## config.mk

```make
export PLATFORM = asap7
export DESIGN_NAME = serial_add_ctrl
export DESIGN_NICKNAME = d
export VERILOG_FILES = /design/src/rtl/serial_add_ctrl.sv
export SDC_FILE = /design/constraint.sdc
export NUM_CORES = 1
export LEC_CHECK = 0
export ABC_CLOCK_PERIOD_IN_PS = 200
export BUFFER_PORTS_ARGS = -buffer_cell BUFx3_ASAP7_75t_R
export CAP_MARGIN = 0
export CORE_MARGIN = 1.2
export CORE_UTILIZATION = 41
export CORNER = BC
export CTS_CLUSTER_DIAMETER = 50
export DETAILED_ROUTE_END_ITERATION = 10
export PLACE_DENSITY_LB_ADDON = 0.15
export REMOVE_ABC_BUFFERS = 1
export SYNTH_ARGS = -nofsm -noshare
export SYNTH_HDL_FRONTEND = slang
export SYNTH_SLANG_ARGS = --single-unit
```

## constraint.sdc

```tcl
# times in ps, capacitances in fF
create_clock -name clk -period 200 [get_ports clk]
set_input_delay 30 -clock clk [delete_from_list [all_inputs] [get_ports clk]]
set_output_delay 30 -clock clk [all_outputs]
set_load 10 [all_outputs]
```

## src/rtl/serial_add_ctrl.sv

```systemverilog
`default_nettype none
// ============================================================================
// Module      : serial_add_ctrl
// Description : Bit-serial adder/subtractor. Operands are captured on Start,
//               processed LSB first through one full-adder cell (one bit per
//               clock) and the result is published with a one-cycle Done.
// Revision    : 1.0 - initial release
// ============================================================================
module serial_add_ctrl #(
    parameter int WIDTH = 8
) (
    input  logic             clk,
    input  logic             rst,
    input  logic             Start,
    input  logic             Sub,
    input  logic [WIDTH-1:0] A,
    input  logic [WIDTH-1:0] B,
    output logic             Busy,
    output logic             Done,
    output logic [WIDTH-1:0] S,
    output logic             Cout
);

    localparam int c_cnt_w = (WIDTH > 1) ? $clog2(WIDTH) : 1;
    localparam logic [c_cnt_w-1:0] c_last = c_cnt_w'(WIDTH - 1);

    typedef enum logic [1:0] {
        ST_IDLE = 2'd0,
        ST_RUN  = 2'd1,
        ST_DONE = 2'd2
    } state_t;

    state_t             r_state;
    logic [WIDTH-1:0]   r_ra;
    logic [WIDTH-1:0]   r_rb;
    logic [WIDTH-1:0]   r_rs;
    logic               r_c;
    logic [c_cnt_w-1:0] r_cnt;
    logic               r_busy;
    logic               r_done;
    logic [WIDTH-1:0]   r_s;
    logic               r_cout;

    // Full-adder cell: two half-adder stages, carries merged with an OR.
    logic             w_ha1_s;
    logic             w_ha1_c;
    logic             w_ha2_s;
    logic             w_ha2_c;
    logic             w_carry;
    logic [WIDTH-1:0] w_rs_next;

    assign w_ha1_s   = r_ra[0] ^ r_rb[0];
    assign w_ha1_c   = r_ra[0] & r_rb[0];
    assign w_ha2_s   = w_ha1_s ^ r_c;
    assign w_ha2_c   = w_ha1_s & r_c;
    assign w_carry   = w_ha1_c | w_ha2_c;
    // Sum bit enters at the MSB so after WIDTH shifts bit 0 sits at the LSB.
    assign w_rs_next = {w_ha2_s, r_rs[WIDTH-1:1]};

    // Control FSM plus datapath registers; outputs are registered.
    always_ff @(posedge clk) begin
        if (rst) begin
            r_state <= ST_IDLE;
            r_ra    <= '0;
            r_rb    <= '0;
            r_rs    <= '0;
            r_c     <= 1'b0;
            r_cnt   <= '0;
            r_busy  <= 1'b0;
            r_done  <= 1'b0;
            r_s     <= '0;
            r_cout  <= 1'b0;
        end else begin
            case (r_state)
                ST_IDLE: begin
                    if (Start) begin
                        // Subtraction is A + ~B + 1: invert B, seed carry with 1.
                        r_ra    <= A;
                        r_rb    <= Sub ? ~B : B;
                        r_c     <= Sub;
                        r_cnt   <= '0;
                        r_busy  <= 1'b1;
                        r_done  <= 1'b0;
                        r_state <= ST_RUN;
                    end
                end
                ST_RUN: begin
                    r_ra  <= r_ra >> 1;
                    r_rb  <= r_rb >> 1;
                    r_rs  <= w_rs_next;
                    r_c   <= w_carry;
                    r_cnt <= r_cnt + c_cnt_w'(1);
                    if (r_cnt == c_last) begin
                        // Publish only the completed result, never partial bits.
                        r_s     <= w_rs_next;
                        r_cout  <= w_carry;
                        r_busy  <= 1'b0;
                        r_done  <= 1'b1;
                        r_state <= ST_DONE;
                    end
                end
                ST_DONE: begin
                    r_done  <= 1'b0;
                    r_state <= ST_IDLE;
                end
                default: begin
                    r_busy  <= 1'b0;
                    r_done  <= 1'b0;
                    r_state <= ST_IDLE;
                end
            endcase
        end
    end

    assign Busy = r_busy;
    assign Done = r_done;
    assign S    = r_s;
    assign Cout = r_cout;

endmodule
`default_nettype wire

```

# ---- Yosys cells after proc, flatten, opt, wreduce, memory -nomap -nowiden
# Index checks and enable logic that the tools add are counted.
dict set report totals {
  latchBits 0
  mem_bits_rw 0
  reg_bits 41
  rom_bits 0
  memories 0
}
dict set report classes {
  n_reduce_logical 6
  shifts 0
  bitwise_logic 7
  n_mux 18
  magnitude_cmp 0
  n_eq_ne 5
  n_addsub 1
  n_mul 0
  div_mod_pow 0
}
# operator count
set op_table {}
lappend op_table {{$pmux 8 s2} 2}
lappend op_table {{$mux 8} 3}
lappend op_table {{$not 8->8} 1}
lappend op_table {{$pmux 3 s2} 1}
lappend op_table {{$reduce_and 2->1} 3}
lappend op_table {{$mux 1} 5}
lappend op_table {{$mux 2} 2}
lappend op_table {{$ne 2x2->1 const B} 2}
lappend op_table {{$pmux 1 s2} 2}
lappend op_table {{$pmux 2 s2} 1}
lappend op_table {{$add 3x1->3 const B} 1}
lappend op_table {{$eq 3x3->1 const B} 1}
lappend op_table {{$mux 3} 1}
lappend op_table {{$pmux 1 s3} 1}
lappend op_table {{$reduce_and 3->1} 1}
lappend op_table {{$and 1x1->1} 2}
lappend op_table {{$eq 2x1->1 const B} 1}
lappend op_table {{$eq 2x2->1 const B} 1}
lappend op_table {{$logic_not 2->1} 1}
lappend op_table {{$reduce_bool 2->1} 1}
lappend op_table {{$xor 1x1->1} 2}
lappend op_table {{$not 1->1} 1}
lappend op_table {{$or 1x1->1} 1}

# ---- Logic depth before layout (Yosys ltp)
# Gate-level depths: netlist (run 1).
dict set report logic_depth {
  ltp_word 4
  depth_mapped 7
}

# ---- Worst setup path before layout (run 1)
# No wires, ideal clock.
dict set report synth_timing {
  path_kind {reg2reg}
  startpoint {register r_cnt[1]}
  endpoint {register r_s[7], in the netlist S[7]}
  arrival_ps 152.3
  t_required_ps 184.8
  path_stages_with_launch 7
  slack_ps 32.5
  cell_sequence {DFFHQNx1 -> OR3x1 -> OR3x1 -> BUFx6f -> BUFx12f -> NAND2x1 -> OA211x2}
}
dict set report synth_via {
  elab_chain_len 2
}
# element line
set synth_lines {}
lappend synth_lines {{from (decl)} 38} ;# logic [c_cnt_w-1:0] r_cnt;
lappend synth_lines {{from (signal assigned)} 92} ;# r_cnt <= r_cnt + c_cnt_w'(1);
lappend synth_lines {{$eq 3x3->1} 93} ;# if (r_cnt == c_last) begin
lappend synth_lines {{$reduce_and 2->1 (no line)} -}
lappend synth_lines {{to (signal assigned)} 95} ;# r_s <= w_rs_next;
lappend synth_lines {{to (decl)} 41} ;# logic [WIDTH-1:0] r_s;
# No other way between the ends.
# A chain may end at the register's enable or synchronous reset.

==> results of run 1 <==
==> layout make-up <==
cell class,count,area share
clock buffer,8,0.0220
inverter,35,0.0516
multi-input combinational,104,0.395
sequential,39,0.372
tap,58,0.0554
timing repair buffer,36,0.103
==> path summary, 6_finish.rpt <==
check	cells past startpoint	endpoint
setup / recovery	5	r_ra[2]$_SDFFE_PP0P_
hold / removal	2	r_ra[2]$_SDFFE_PP0P_
setup reg to reg	5	r_ra[2]$_SDFFE_PP0P_
hold reg to reg	1	r_ra[3]$_SDFFE_PP0P_
==> cells in the mapped netlist <==
master | n | area [µm²]
DFFHQNx1 | 39 | 11.4
INVx1 | 33 | 1.44
OA211x2 | 17 | 1.98
NAND2x1 | 16 | 1.40
OA21x2 | 11 | 1.12
AO21x1 | 10 | 0.875
BUFx2 | 8 | 0.583
XOR2x2 | 8 | 1.28
AO222x2 | 7 | 1.22
AND2x2 | 6 | 0.525
AND3x1 | 5 | 0.437
AOI221x1 | 5 | 1.02
NOR2x1 | 4 | 0.350
OR3x1 | 4 | 0.350
AO22x1 | 2 | 0.262
AO32x1 | 2 | 0.233
AOI211x1 | 2 | 0.350
BUFx6f | 2 | 0.292
OAI21x1 | 2 | 0.233
AOI21x1 | 1 | 0.117
BUFx12f | 1 | 0.262
BUFx3 | 1 | 0.0875
FAx1 | 1 | 0.204
INVx2 | 1 | 0.0583
INVx3 | 1 | 0.0729
OR4x1 | 1 | 0.102
==> cells by family after synthesis <==
group / after synthesis
AO/OA/AOI/OAI: 59
XOR/XNOR: 8
adder cells (fa/ha/maj): 1
buffers and inverters: 47
flip-flops: 39
AND/OR/NAND/NOR: 36
==> cells in the final DEF (no fill, tap or decap), types with 4 or more instances in the layout <==
master	n
OA21x2	11
XOR2x2	8
BUFx3	36
BUFx2	6
NOR2x1	4
OR3x1	4
AO21x1	10
INVx1	33
AND3x1	5
AO222x2	7
AND2x2	6
AOI221x1	5
DFFHQNx1	39
OA211x2	17
NAND2x1	16
==> worst max-delay path: stages, from the launching register on <==
cell	delay (ps)
DFFHQNx1	60
BUFx3	27
NAND2x1	8
BUFx3	25
OA211x2	29
AOI211x1	10
==> registers in the layout (all words and copies together), names as in the netlist <==
register / flops
r_state: 1
Done: 1
r_rb: 8
r_rs: 7
r_cnt: 3
r_c: 1
Cout: 1
Busy: 1
r_ra: 8
S: 8
==> stage by stage <==
| stage | total power, µW | instances | area [µm²] | TNS, ps | hold WS [ps] |
|---|---|---|---|---|---|
| after floorplan | 420 | 178 | 25.0 | -133 | 25.3 |
| after global placement | 447 | 272 | 29.9 | 0 | 41.4 |
| after detailed placement | 448 | 272 | 29.9 | 0 | 41.1 |
| after CTS | 601 | 280 | 30.5 | 0 | 3.91 |
| after global routing | 615 | 280 | 30.5 | 0 | 3.58 |
| final | 595 | 280 | 30.5 | 0 | 5.13 |
==> routing by layer <==
| metal | share of wire | vias to the layer above | routed length (µm) | GRT usage |
|---|---|---|---|---|
| M1 | - | 708 | - | - |
| M3 | 0.45 | 86 | 199 | 0.0980 |
| M4 | 0.085 | 25 | 38 | 0.0239 |
| M6 | 0 | 0 | 0 | 0 |
| M7 | 0 | - | 0 | 0 |
| M5 | 0.054 | 0 | 24 | 0.0236 |
| M2 | 0.41 | 878 | 184 | 0.117 |
==> power groups by stage <==
stage	combinational, µW	clock [µW]	sequential, µW
3_5_place_dp	112	0	337
6_report	111	159	325
5_1_grt	117	172	326
2_1_floorplan	83.0	0	337
4_1_cts	112	164	325
3_3_place_gp	110	0	337
==> impl_results.md, run 1 <==
- # IOs: 31
- Max Fclk: 5770 MHz
- First-pass GRT wire length: 748 µm
- H-tree Lvls: 2
- Final Hold Vio Count: 0
- Period Utilization, post-route: 0.866
- Area of the multi-input gates: 12.1 µm²
- Outcome: finished, final reports clean
- Worst vdd ir: 3.94 mV
- GPL Wtd Cong: 0.524
- CP endpoint kind: register
- DIE WIDTH: 10.4 µm
- Post-synthesis cell count: 190
- Clock Pin Slew Worst Setup and Hold Paths: 25 ps
- Vias per inst: 6.06
- Post-CTS setup buffer count: 0
- Slew HR: 0.843
- Min-delay worst type: input port to register
- Crit Path Max Fanout: 18
- Die Span Y: 10.4 µm
- Pwr Density: 19500 nW/µm²
- Crit path kind: register to register
- HPWL after detailed placement: 329 µm
- Comb pwr share: 0.187
- Area fraction in compound gates after synthesis: 0.283
- Reg power frac: 0.546
- Num CTS Buffers: 5
- HP Start: rst
- PostCTS Resize Cnt: 0
- Worst slack, placed: 30.3 ps
- Pin count of the biggest net entering global routing: 23
- Switching share of total power: 0.263
- Initial Util: 0.422
- Sequential share of the synthesized area: 0.433
- Post-synthesis share of cell area spent on xor and xnor gates: 0.0489
- Nets: 242
- P_sw: 157 µW
- Critical R2R Launch: Done$_SDFFE_PP0P_
- Drt total wl: 447 µm
- Avg Synthesized Cell Area: 0.138 µm²
- Fill count: 305
- Register area: 11.4 µm²
- Final core occ: 0.491
- Clk Latency, worst-skew pair: 39 ps
- Total Die Area: 108 µm²
- Port bufs: 30
- CTS tree: done
- Critical Path RT: 228 ps
- Clock share of power: 0.267
- Yosys reg bits: 39
- Vias: 1697
- Mapped Area: 26.2 µm²
- CP Launch Type: register
- Antenna-violating nets left: 0
- Internal: 439 µW
- Root Driver: BUFx2
- Final max-slew violation count: 0
- Period minus WS final: 173 ps
- Share of cells above drive strength 1: 0.428
- # rows: 29
- Vias in the first global route: 1671
- DRT iter0 DRCs: 43
- Final setup fails: 0
- Syn. warnings: 1
- Clock Tree Buf Depth: 2
- Core area: 62.2 µm²
- Total Routing Usage GR: 0.0534
- Cts hold-fix bufs: 0
- DRT Pass-1 Iters: 4
- Worst Max-Slew Pin Slew: 50.3 ps
- WL per Instance: 1.60 µm
- Largest family of logic cells by synthesized area: compound AO/OA/AOI/OAI gates
- CP startpoint: Done$_SDFFE_PP0P_
- Syn-to-layout area delta: 16.3%
- Leak pwr: 0.0184 µW
- Total gr overflow: 0
- Ant. Diodes: 0
- Critical Path AT: 201 ps
- # DRC: 0
- Adder-Cell Fraction of Synth Area: 0.00778
- Setup slack after layout: 26.8 ps
- Sink Count: 39
- Simple-Gate Fraction of Synth Area: 0.121
- R2R Setup Slk: 27 ps
- Synth unique cells: 26
- Unrepaired setup endpoints after global routing: false
- Final clock skew: 3.19 ps
- Max_cap viols: 0
No activity file was read; power rests on OpenSTA's default activity.
==> inputs of run 2 (changes only) <==
--- a/config.mk
+++ b/config.mk
@@ -6,13 +6,13 @@
 export NUM_CORES = 1
 export LEC_CHECK = 0
 export ABC_CLOCK_PERIOD_IN_PS = 200
-export BUFFER_PORTS_ARGS = -buffer_cell BUFx3_ASAP7_75t_R
 export CAP_MARGIN = 0
 export CORE_MARGIN = 1.2
 export CORE_UTILIZATION = 41
 export CORNER = BC
 export CTS_CLUSTER_DIAMETER = 50
 export DETAILED_ROUTE_END_ITERATION = 10
+export DONT_BUFFER_PORTS = 1
 export PLACE_DENSITY_LB_ADDON = 0.15
 export REMOVE_ABC_BUFFERS = 1
 export SYNTH_ARGS = -nofsm -noshare
==> run 2 against run 1 <==
- routed wire length is 1.6% higher
- cell area shrank 5.3%
- largest power group unchanged
- sequential share of layout area rose by 2.1 points
- largest cell class unchanged
- power up 11%
- global-route usage about the same
- highest routed layer unchanged
- clock-buffer cell count stayed put
- combinational power is 10% lower
==> impl_results.md, run 2 (synthesized netlist as in run 1, its figures left out) <==
- Outcome: finished, final reports clean (unchanged)
- Ant. Diodes: 0 (unchanged)
- Layout Cells excl Fill: 258 (was 280)
- GPL Wtd Cong: 0.522 (was 0.524)
- Worst R2R Path Depth: 5 (unchanged)
- Drt total wl: 454 µm (was 447 µm)
- Worst path top cell family by delay: simple AND/OR/NAND/NOR gates (was flip-flops)
- # rows: 29 (unchanged)
- Critical Path AT: 205 ps (was 201 ps)
- Crit-path cells: OR3x1 > OR3x1 > BUFx3 > NAND2x1 > OA211x2 (was BUFx3 > NAND2x1 > BUFx3 > OA211x2 > AOI211x1)
- Core area: 62.2 µm² (unchanged)
- Commonest cells after routing, fill and taps aside: DFFHQNx1, INVx1, OA211x2, NAND2x1, BUFx2 (was DFFHQNx1, BUFx3, INVx1, OA211x2, NAND2x1)
- HP Start: A[2] (was rst)
- Clock share of power: 0.358 (was 0.267)
- Commonest non-fill, non-tap cell in the layout: DFFHQNx1 (unchanged)
- Vias in the first global route: 1587 (was 1671)
- First-pass GRT wire length: 745 µm (was 748 µm)
- Crit Path Max Fanout: 18 (unchanged)
- Unrepaired setup endpoints after global routing: false (unchanged)
- Final clock skew: 3.61 ps (was 3.19 ps)
- Initial Util: 0.422 (unchanged)
- Total gr overflow: 0 (unchanged)
- Antenna-violating nets left: 0 (unchanged)
- CTS tree: done (unchanged)
- Post-CTS setup buffer count: 0 (unchanged)
- Critical Path RT: 231 ps (was 228 ps)
- Comb pwr share: 0.150 (was 0.187)
- Num CTS Buffers: 5 (unchanged)
- CP Launch Type: register (unchanged)
- Total Die Area: 108 µm² (unchanged)
- Crit path kind: register to register (unchanged)
- DRT Pass-1 Iters: 3 (was 4)
- CP endpoint kind: register (unchanged)
- Pwr Density: 22900 nW/µm² (was 19500 nW/µm²)
- Period Utilization, post-route: 0.871 (was 0.866)
- Reg power frac: 0.492 (was 0.546)
- Worst Max-Slew Pin Slew: 69.4 ps (was 50.3 ps)
- Sink Count: 39 (unchanged)
- WP buf/inv: 1 (was 2)
- Slew HR: 0.783 (was 0.843)
- Internal: 502 µW (was 439 µW)
- RR Endpoint: S[2]$_SDFFE_PP0P_ (was r_ra[2]$_SDFFE_PP0P_)
- Max Fclk: 5740 MHz (was 5770 MHz)
- Vias: 1661 (was 1697)
- Clock Tree Buf Depth: 2 (unchanged)
- Most frequent CP cell: OR3x1 (was BUFx3)
- H-tree Lvls: 2 (unchanged)
- Hold path depth: 3 (was 2)
- Switching share of total power: 0.241 (was 0.263)
- Pin count of the biggest net entering global routing: 19 (was 23)
- Final setup fails: 0 (unchanged)
- Hold path endpoint: r_ra[2]$_SDFFE_PP0P_ (unchanged)
- WL per Instance: 1.76 µm (was 1.60 µm)
- Setup slack after layout: 25.9 ps (was 26.8 ps)
- # DRC: 0 (unchanged)
- Die Span Y: 10.4 µm (unchanged)
- Final Hold Vio Count: 0 (unchanged)
- HPWL after detailed placement: 314 µm (was 329 µm)
- Final Cell Area: 28.9 µm² (was 30.5 µm²)
- Placed cells: 243 (was 272)
- Period minus WS final: 174 ps (was 173 ps)
- CP peak stage delay: 53 ps (was 60 ps)
- DIE WIDTH: 10.4 µm (unchanged)
- Syn-to-layout area delta: 10.1% (was 16.3%)
- Total Routing Usage GR: 0.0530 (was 0.0534)
- Worst slack, placed: 30.6 ps (was 30.3 ps)
- Clock Pin Slew Worst Setup and Hold Paths: 27 ps (was 25 ps)
- Placed instance area: 27.3 µm² (was 29.9 µm²)
- P_sw: 159 µW (was 157 µW)
- Worst vdd ir: 4.08 mV (was 3.94 mV)
- Min-delay worst type: input port to register (unchanged)
- # IOs: 31 (unchanged)
- R2R Setup Slk: 26 ps (was 27 ps)
- Port bufs: 0 (was 30)
- Nets: 220 (was 242)
- Root Driver: BUFx2 (unchanged)
- Min Hold Slack: 3.96 ps (was 5.13 ps)
- Share of cells above drive strength 1: 0.365 (was 0.428)
- Final max-slew violation count: 0 (unchanged)
- Max_cap viols: 0 (unchanged)
- Vias per inst: 6.44 (was 6.06)
- DRT iter0 DRCs: 37 (was 43)
- Critical R2R Launch: r_cnt[1]$_SDFFE_PP0P_ (was Done$_SDFFE_PP0P_)
- Leak pwr: 0.0170 µW (was 0.0184 µW)
- Slowest-stage cell, CP: DFFHQNx1 (unchanged)
- Clk Latency, worst-skew pair: 40 ps (was 39 ps)
-- run 2: changes by cell type in the layout (fill, tap and decap cells not counted) --
cell | previous run | this run
BUFx3 | 36 | 7
BUFx2 | 6 | 12
BUFx12 | 0 | 3
BUFx4f | 2 | 0
-- run 2: worst max path at each step --
stage	startpoint	depth (start not counted)	end	slack (ps)
after CTS	Done$_SDFFE_PP0P_	2	Done	26
after global placement	r_cnt[1]$_SDFFE_PP0P_	5	S[3]$_SDFFE_PP0P_	33
after floorplan	Done$_SDFFE_PP0P_	4	Cout$_SDFFE_PP0P_	-15
after global routing	Done$_SDFFE_PP0P_	2	Done	20
final	r_cnt[1]$_SDFFE_PP0P_	5	S[2]$_SDFFE_PP0P_	26
after detailed placement	r_cnt[1]$_SDFFE_PP0P_	5	S[0]$_SDFFE_PP0P_	31
-- run 2: what timing repair did --
item	CTS	global route
hold endpoints to repair	11	0
hold buffers	7	0
gates resized for setup	0	0
-- run 2: stage by stage --
| step | TNS [ps] | utilization | total power, µW |
|---|---|---|---|
| finish | 0 | 0.465 | 662 |
| floorplan | -133 | - | 420 |
| global route | 0 | 0.465 | 680 |
| detailed placement | 0 | 0.440 | 432 |
| CTS | 0 | 0.465 | 665 |
| global placement | 0 | 0.440 | 430 |
-- run 2: worst reg2reg max path, stage by stage (launching register included) --
cell	delay, ps
DFFHQNx1	53
OR3x1	28
OR3x1	21
BUFx3	23
NAND2x1	21
OA211x2	21
-- run 2: power groups by stage --
stage	Sequential (µW)	Combinational, µW	Clock (µW)
after CTS	325	100	240
final	325	99.6	237
after floorplan	337	83.0	0
after detailed placement	337	94.7	0
after global routing	327	105	249
after global placement	337	93.7	0
-- run 2: layout make-up --
class                   count  area (µm²)
clock buffers               8        1.06
fillers                   317        33.3
inverters                  35        1.57
multi-input cells         104        12.1
flip-flops and latches     39        11.4
well taps                  58        1.69
repair buffers             14        1.12
-- run 2: per-layer routing --
layer  vias to the layer above  global-route usage  wire, µm
M3                          79              0.0932       208
M4                          23              0.0254        37
M1                         664                   -         -
M5                           0              0.0252        25
M6                           0                   0         0
M2                         895               0.118       183
M7                           -                   0         0
==> inputs of run 3 (changes only) <==
--- a/config.mk
+++ b/config.mk
@@ -8,7 +8,7 @@
 export ABC_CLOCK_PERIOD_IN_PS = 200
 export CAP_MARGIN = 0
 export CORE_MARGIN = 1.2
-export CORE_UTILIZATION = 41
+export CORE_UTILIZATION = 60
 export CORNER = BC
 export CTS_CLUSTER_DIAMETER = 50
 export DETAILED_ROUTE_END_ITERATION = 10
==> run 3 against run 2 <==
- global-route usage is 1.5 points higher
- die area is 25% lower
- cell area is 2.4% lower
- clock skew is 0.10 ps lower
- first-iteration DRC count is 8.1% higher
- critical path type is now register to primary output
- critical path depth is 3 lower
- via count is 0.24% higher
==> impl_results.md, run 3 (synthesized netlist as in run 1, its figures left out) <==
- Outcome: finished, final reports clean (unchanged)
- Worst Max-Slew Pin Slew: 69.8 ps (was 69.4 ps)
- HP Start: A[7] (was A[2])
- PostCTS Resize Cnt: 0 (unchanged)
- Initial Util: 0.647 (was 0.422)
- Final setup fails: 0 (unchanged)
- GPL Wtd Cong: 0.508 (was 0.522)
- Antenna-violating nets left: 0 (unchanged)
- Fill count: 208 (was 317)
- Worst R2R Path Depth: 5 (unchanged)
- Max_cap viols: 0 (unchanged)
- Critical Path AT: 143 ps (was 205 ps)
- CP endpoint kind: primary output (was register)
- Ant. Diodes: 0 (unchanged)
- Num CTS Buffers: 5 (unchanged)
- Crit Path Max Fanout: 10 (was 18)
- Area of the multi-input gates: 12.1 µm² (unchanged)
- Vias: 1665 (was 1661)
- Unrepaired setup endpoints after global routing: false (unchanged)
- Sink Count: 39 (unchanged)
- Worst slack, placed: 30.7 ps (was 30.6 ps)
- Commonest cells after routing, fill and taps aside: DFFHQNx1, INVx1, OA211x2, NAND2x1 (was DFFHQNx1, INVx1, OA211x2, NAND2x1, BUFx2)
- Share of cells above drive strength 1: 0.362 (was 0.365)
- Final max-slew violation count: 0 (unchanged)
- Drt total wl: 422 µm (was 454 µm)
- Period Utilization, post-route: 0.863 (was 0.871)
- Clk Latency, worst-skew pair: 39 ps (was 40 ps)
- Total Die Area: 81.2 µm² (was 108 µm²)
- Clock Tree Buf Depth: 2 (unchanged)
- Critical R2R Launch: r_cnt[1]$_SDFFE_PP0P_ (unchanged)
- Core area: 40.6 µm² (was 62.2 µm²)
- Vias in the first global route: 1604 (was 1587)
- Total gr overflow: 0 (unchanged)
- R2R Setup Slk: 29 ps (was 26 ps)
- First-pass GRT wire length: 693 µm (was 745 µm)
- WL per Instance: 1.72 µm (was 1.76 µm)
- Setup slack after layout: 27.4 ps (was 25.9 ps)
- Final core occ: 0.695 (was 0.465)
- Syn-to-layout area delta: 7.44% (was 10.1%)
- Commonest non-fill, non-tap cell in the layout: DFFHQNx1 (unchanged)
- H-tree Lvls: 2 (unchanged)
- Total Routing Usage GR: 0.0680 (was 0.0530)
- DIE WIDTH: 9.01 µm (was 10.4 µm)
- Die Span Y: 9.01 µm (was 10.4 µm)
- RR Endpoint: S[1]$_SDFFE_PP0P_ (was S[2]$_SDFFE_PP0P_)
- CP Launch Type: register (unchanged)
- Placed cells: 231 (was 243)
- Slew HR: 0.782 (was 0.783)
- Root Driver: BUFx2 (unchanged)
- Port bufs: 0 (unchanged)
- Final Hold Vio Count: 0 (unchanged)
- Hold path endpoint: r_ra[7]$_SDFFE_PP0P_ (was r_ra[2]$_SDFFE_PP0P_)
- CTS tree: done (unchanged)
- Pwr Density: 21500 nW/µm² (was 22900 nW/µm²)
- HPWL after detailed placement: 311 µm (was 314 µm)
- DRT iter0 DRCs: 40 (was 37)
- Critical Path RT: 170 ps (was 231 ps)
- Max Fclk: 5800 MHz (was 5740 MHz)
- DRT Pass-1 Iters: 2 (was 3)
- Period minus WS final: 173 ps (was 174 ps)
- Worst vdd ir: 7.59 mV (was 4.08 mV)
- Vias per inst: 6.80 (was 6.44)
- Layout Cells excl Fill: 245 (was 258)
- Cts hold-fix bufs: 6 (was 7)
- # rows: 23 (was 29)
- Clock Pin Slew Worst Setup and Hold Paths: 26 ps (was 27 ps)
- Register area: 11.4 µm² (unchanged)
- Nets: 219 (was 220)
- Final clock skew: 3.51 ps (was 3.61 ps)
- # DRC: 0 (unchanged)
- # IOs: 31 (unchanged)
- Crit path kind: register to primary output (was register to register)
- Post-CTS setup buffer count: 0 (unchanged)
- Min-delay worst type: input port to register (unchanged)
- Pin count of the biggest net entering global routing: 23 (was 19)
- Hold path depth: 2 (was 3)
- Leak pwr: 0.0166 µW (was 0.0170 µW)
[run 3: changes by cell type in the layout (fill, tap and decap cells not counted), sizes merged]
cell / delta
INV: +1
BUF: -2
[run 3: power by group]
group          internal, µW  leakage, µW  switching [µW]  total [µW]
combinational          50.3      0.00966            48.8        99.1
sequential              316      0.00635            8.84         325
clock                  82.4     0.000582            99.6         182
[run 3: worst max-delay path, cell delays in order (launching register included)]
cell and delay, ps:
DFFHQNx1 65, INVx3 11, BUFx3 23
[run 3: final cells by class]
class	count	area share
multi-input cells	104	0.428
flip-flops and latches	39	0.403
inverters	35	0.0558
well taps	46	0.0476
repair buffers	13	0.0372
clock buffers	7	0.0253
clock inverters	1	0.00259
[run 3: how the worst max path moves through the flow]
| stage | start | to | cells past startpoint |
|---|---|---|---|
| global route | Done$_SDFFE_PP0P_ | Done | 2 |
| floorplan | Done$_SDFFE_PP0P_ | Cout$_SDFFE_PP0P_ | 4 |
| global placement | r_cnt[1]$_SDFFE_PP0P_ | S[4]$_SDFFE_PP0P_ | 5 |
| detailed placement | r_cnt[1]$_SDFFE_PP0P_ | S[3]$_SDFFE_PP0P_ | 5 |
| CTS | Done$_SDFFE_PP0P_ | Done | 2 |
| finish | Done$_SDFFE_PP0P_ | Done | 2 |
[run 3: per-stage QoR]
stage	TNS [ps]	hold slack [ps]	power, µW	area (µm²)
3_3_place_gp	0	26.8	429	27.0
2_1_floorplan	-133	25.3	420	25.0
4_1_cts	0	1.05	608	28.2
5_1_grt	0	0.443	621	28.2
3_5_place_dp	0	26.9	431	27.0
6_report	0	1.25	607	28.2
[run 3: layer usage]
| metal | vias to the layer above | share of wire | global-route usage | wire [µm] |
|---|---|---|---|---|
| M1 | 662 | - | - | - |
| M2 | 907 | 0.36 | 0.143 | 153 |
| M3 | 72 | 0.47 | 0.127 | 198 |
| M4 | 24 | 0.097 | 0.0280 | 41 |
| M5 | 0 | 0.069 | 0.0372 | 29 |
| M6 | 0 | 0 | 0 | 0 |
| M7 | - | 0 | 0 | 0 |
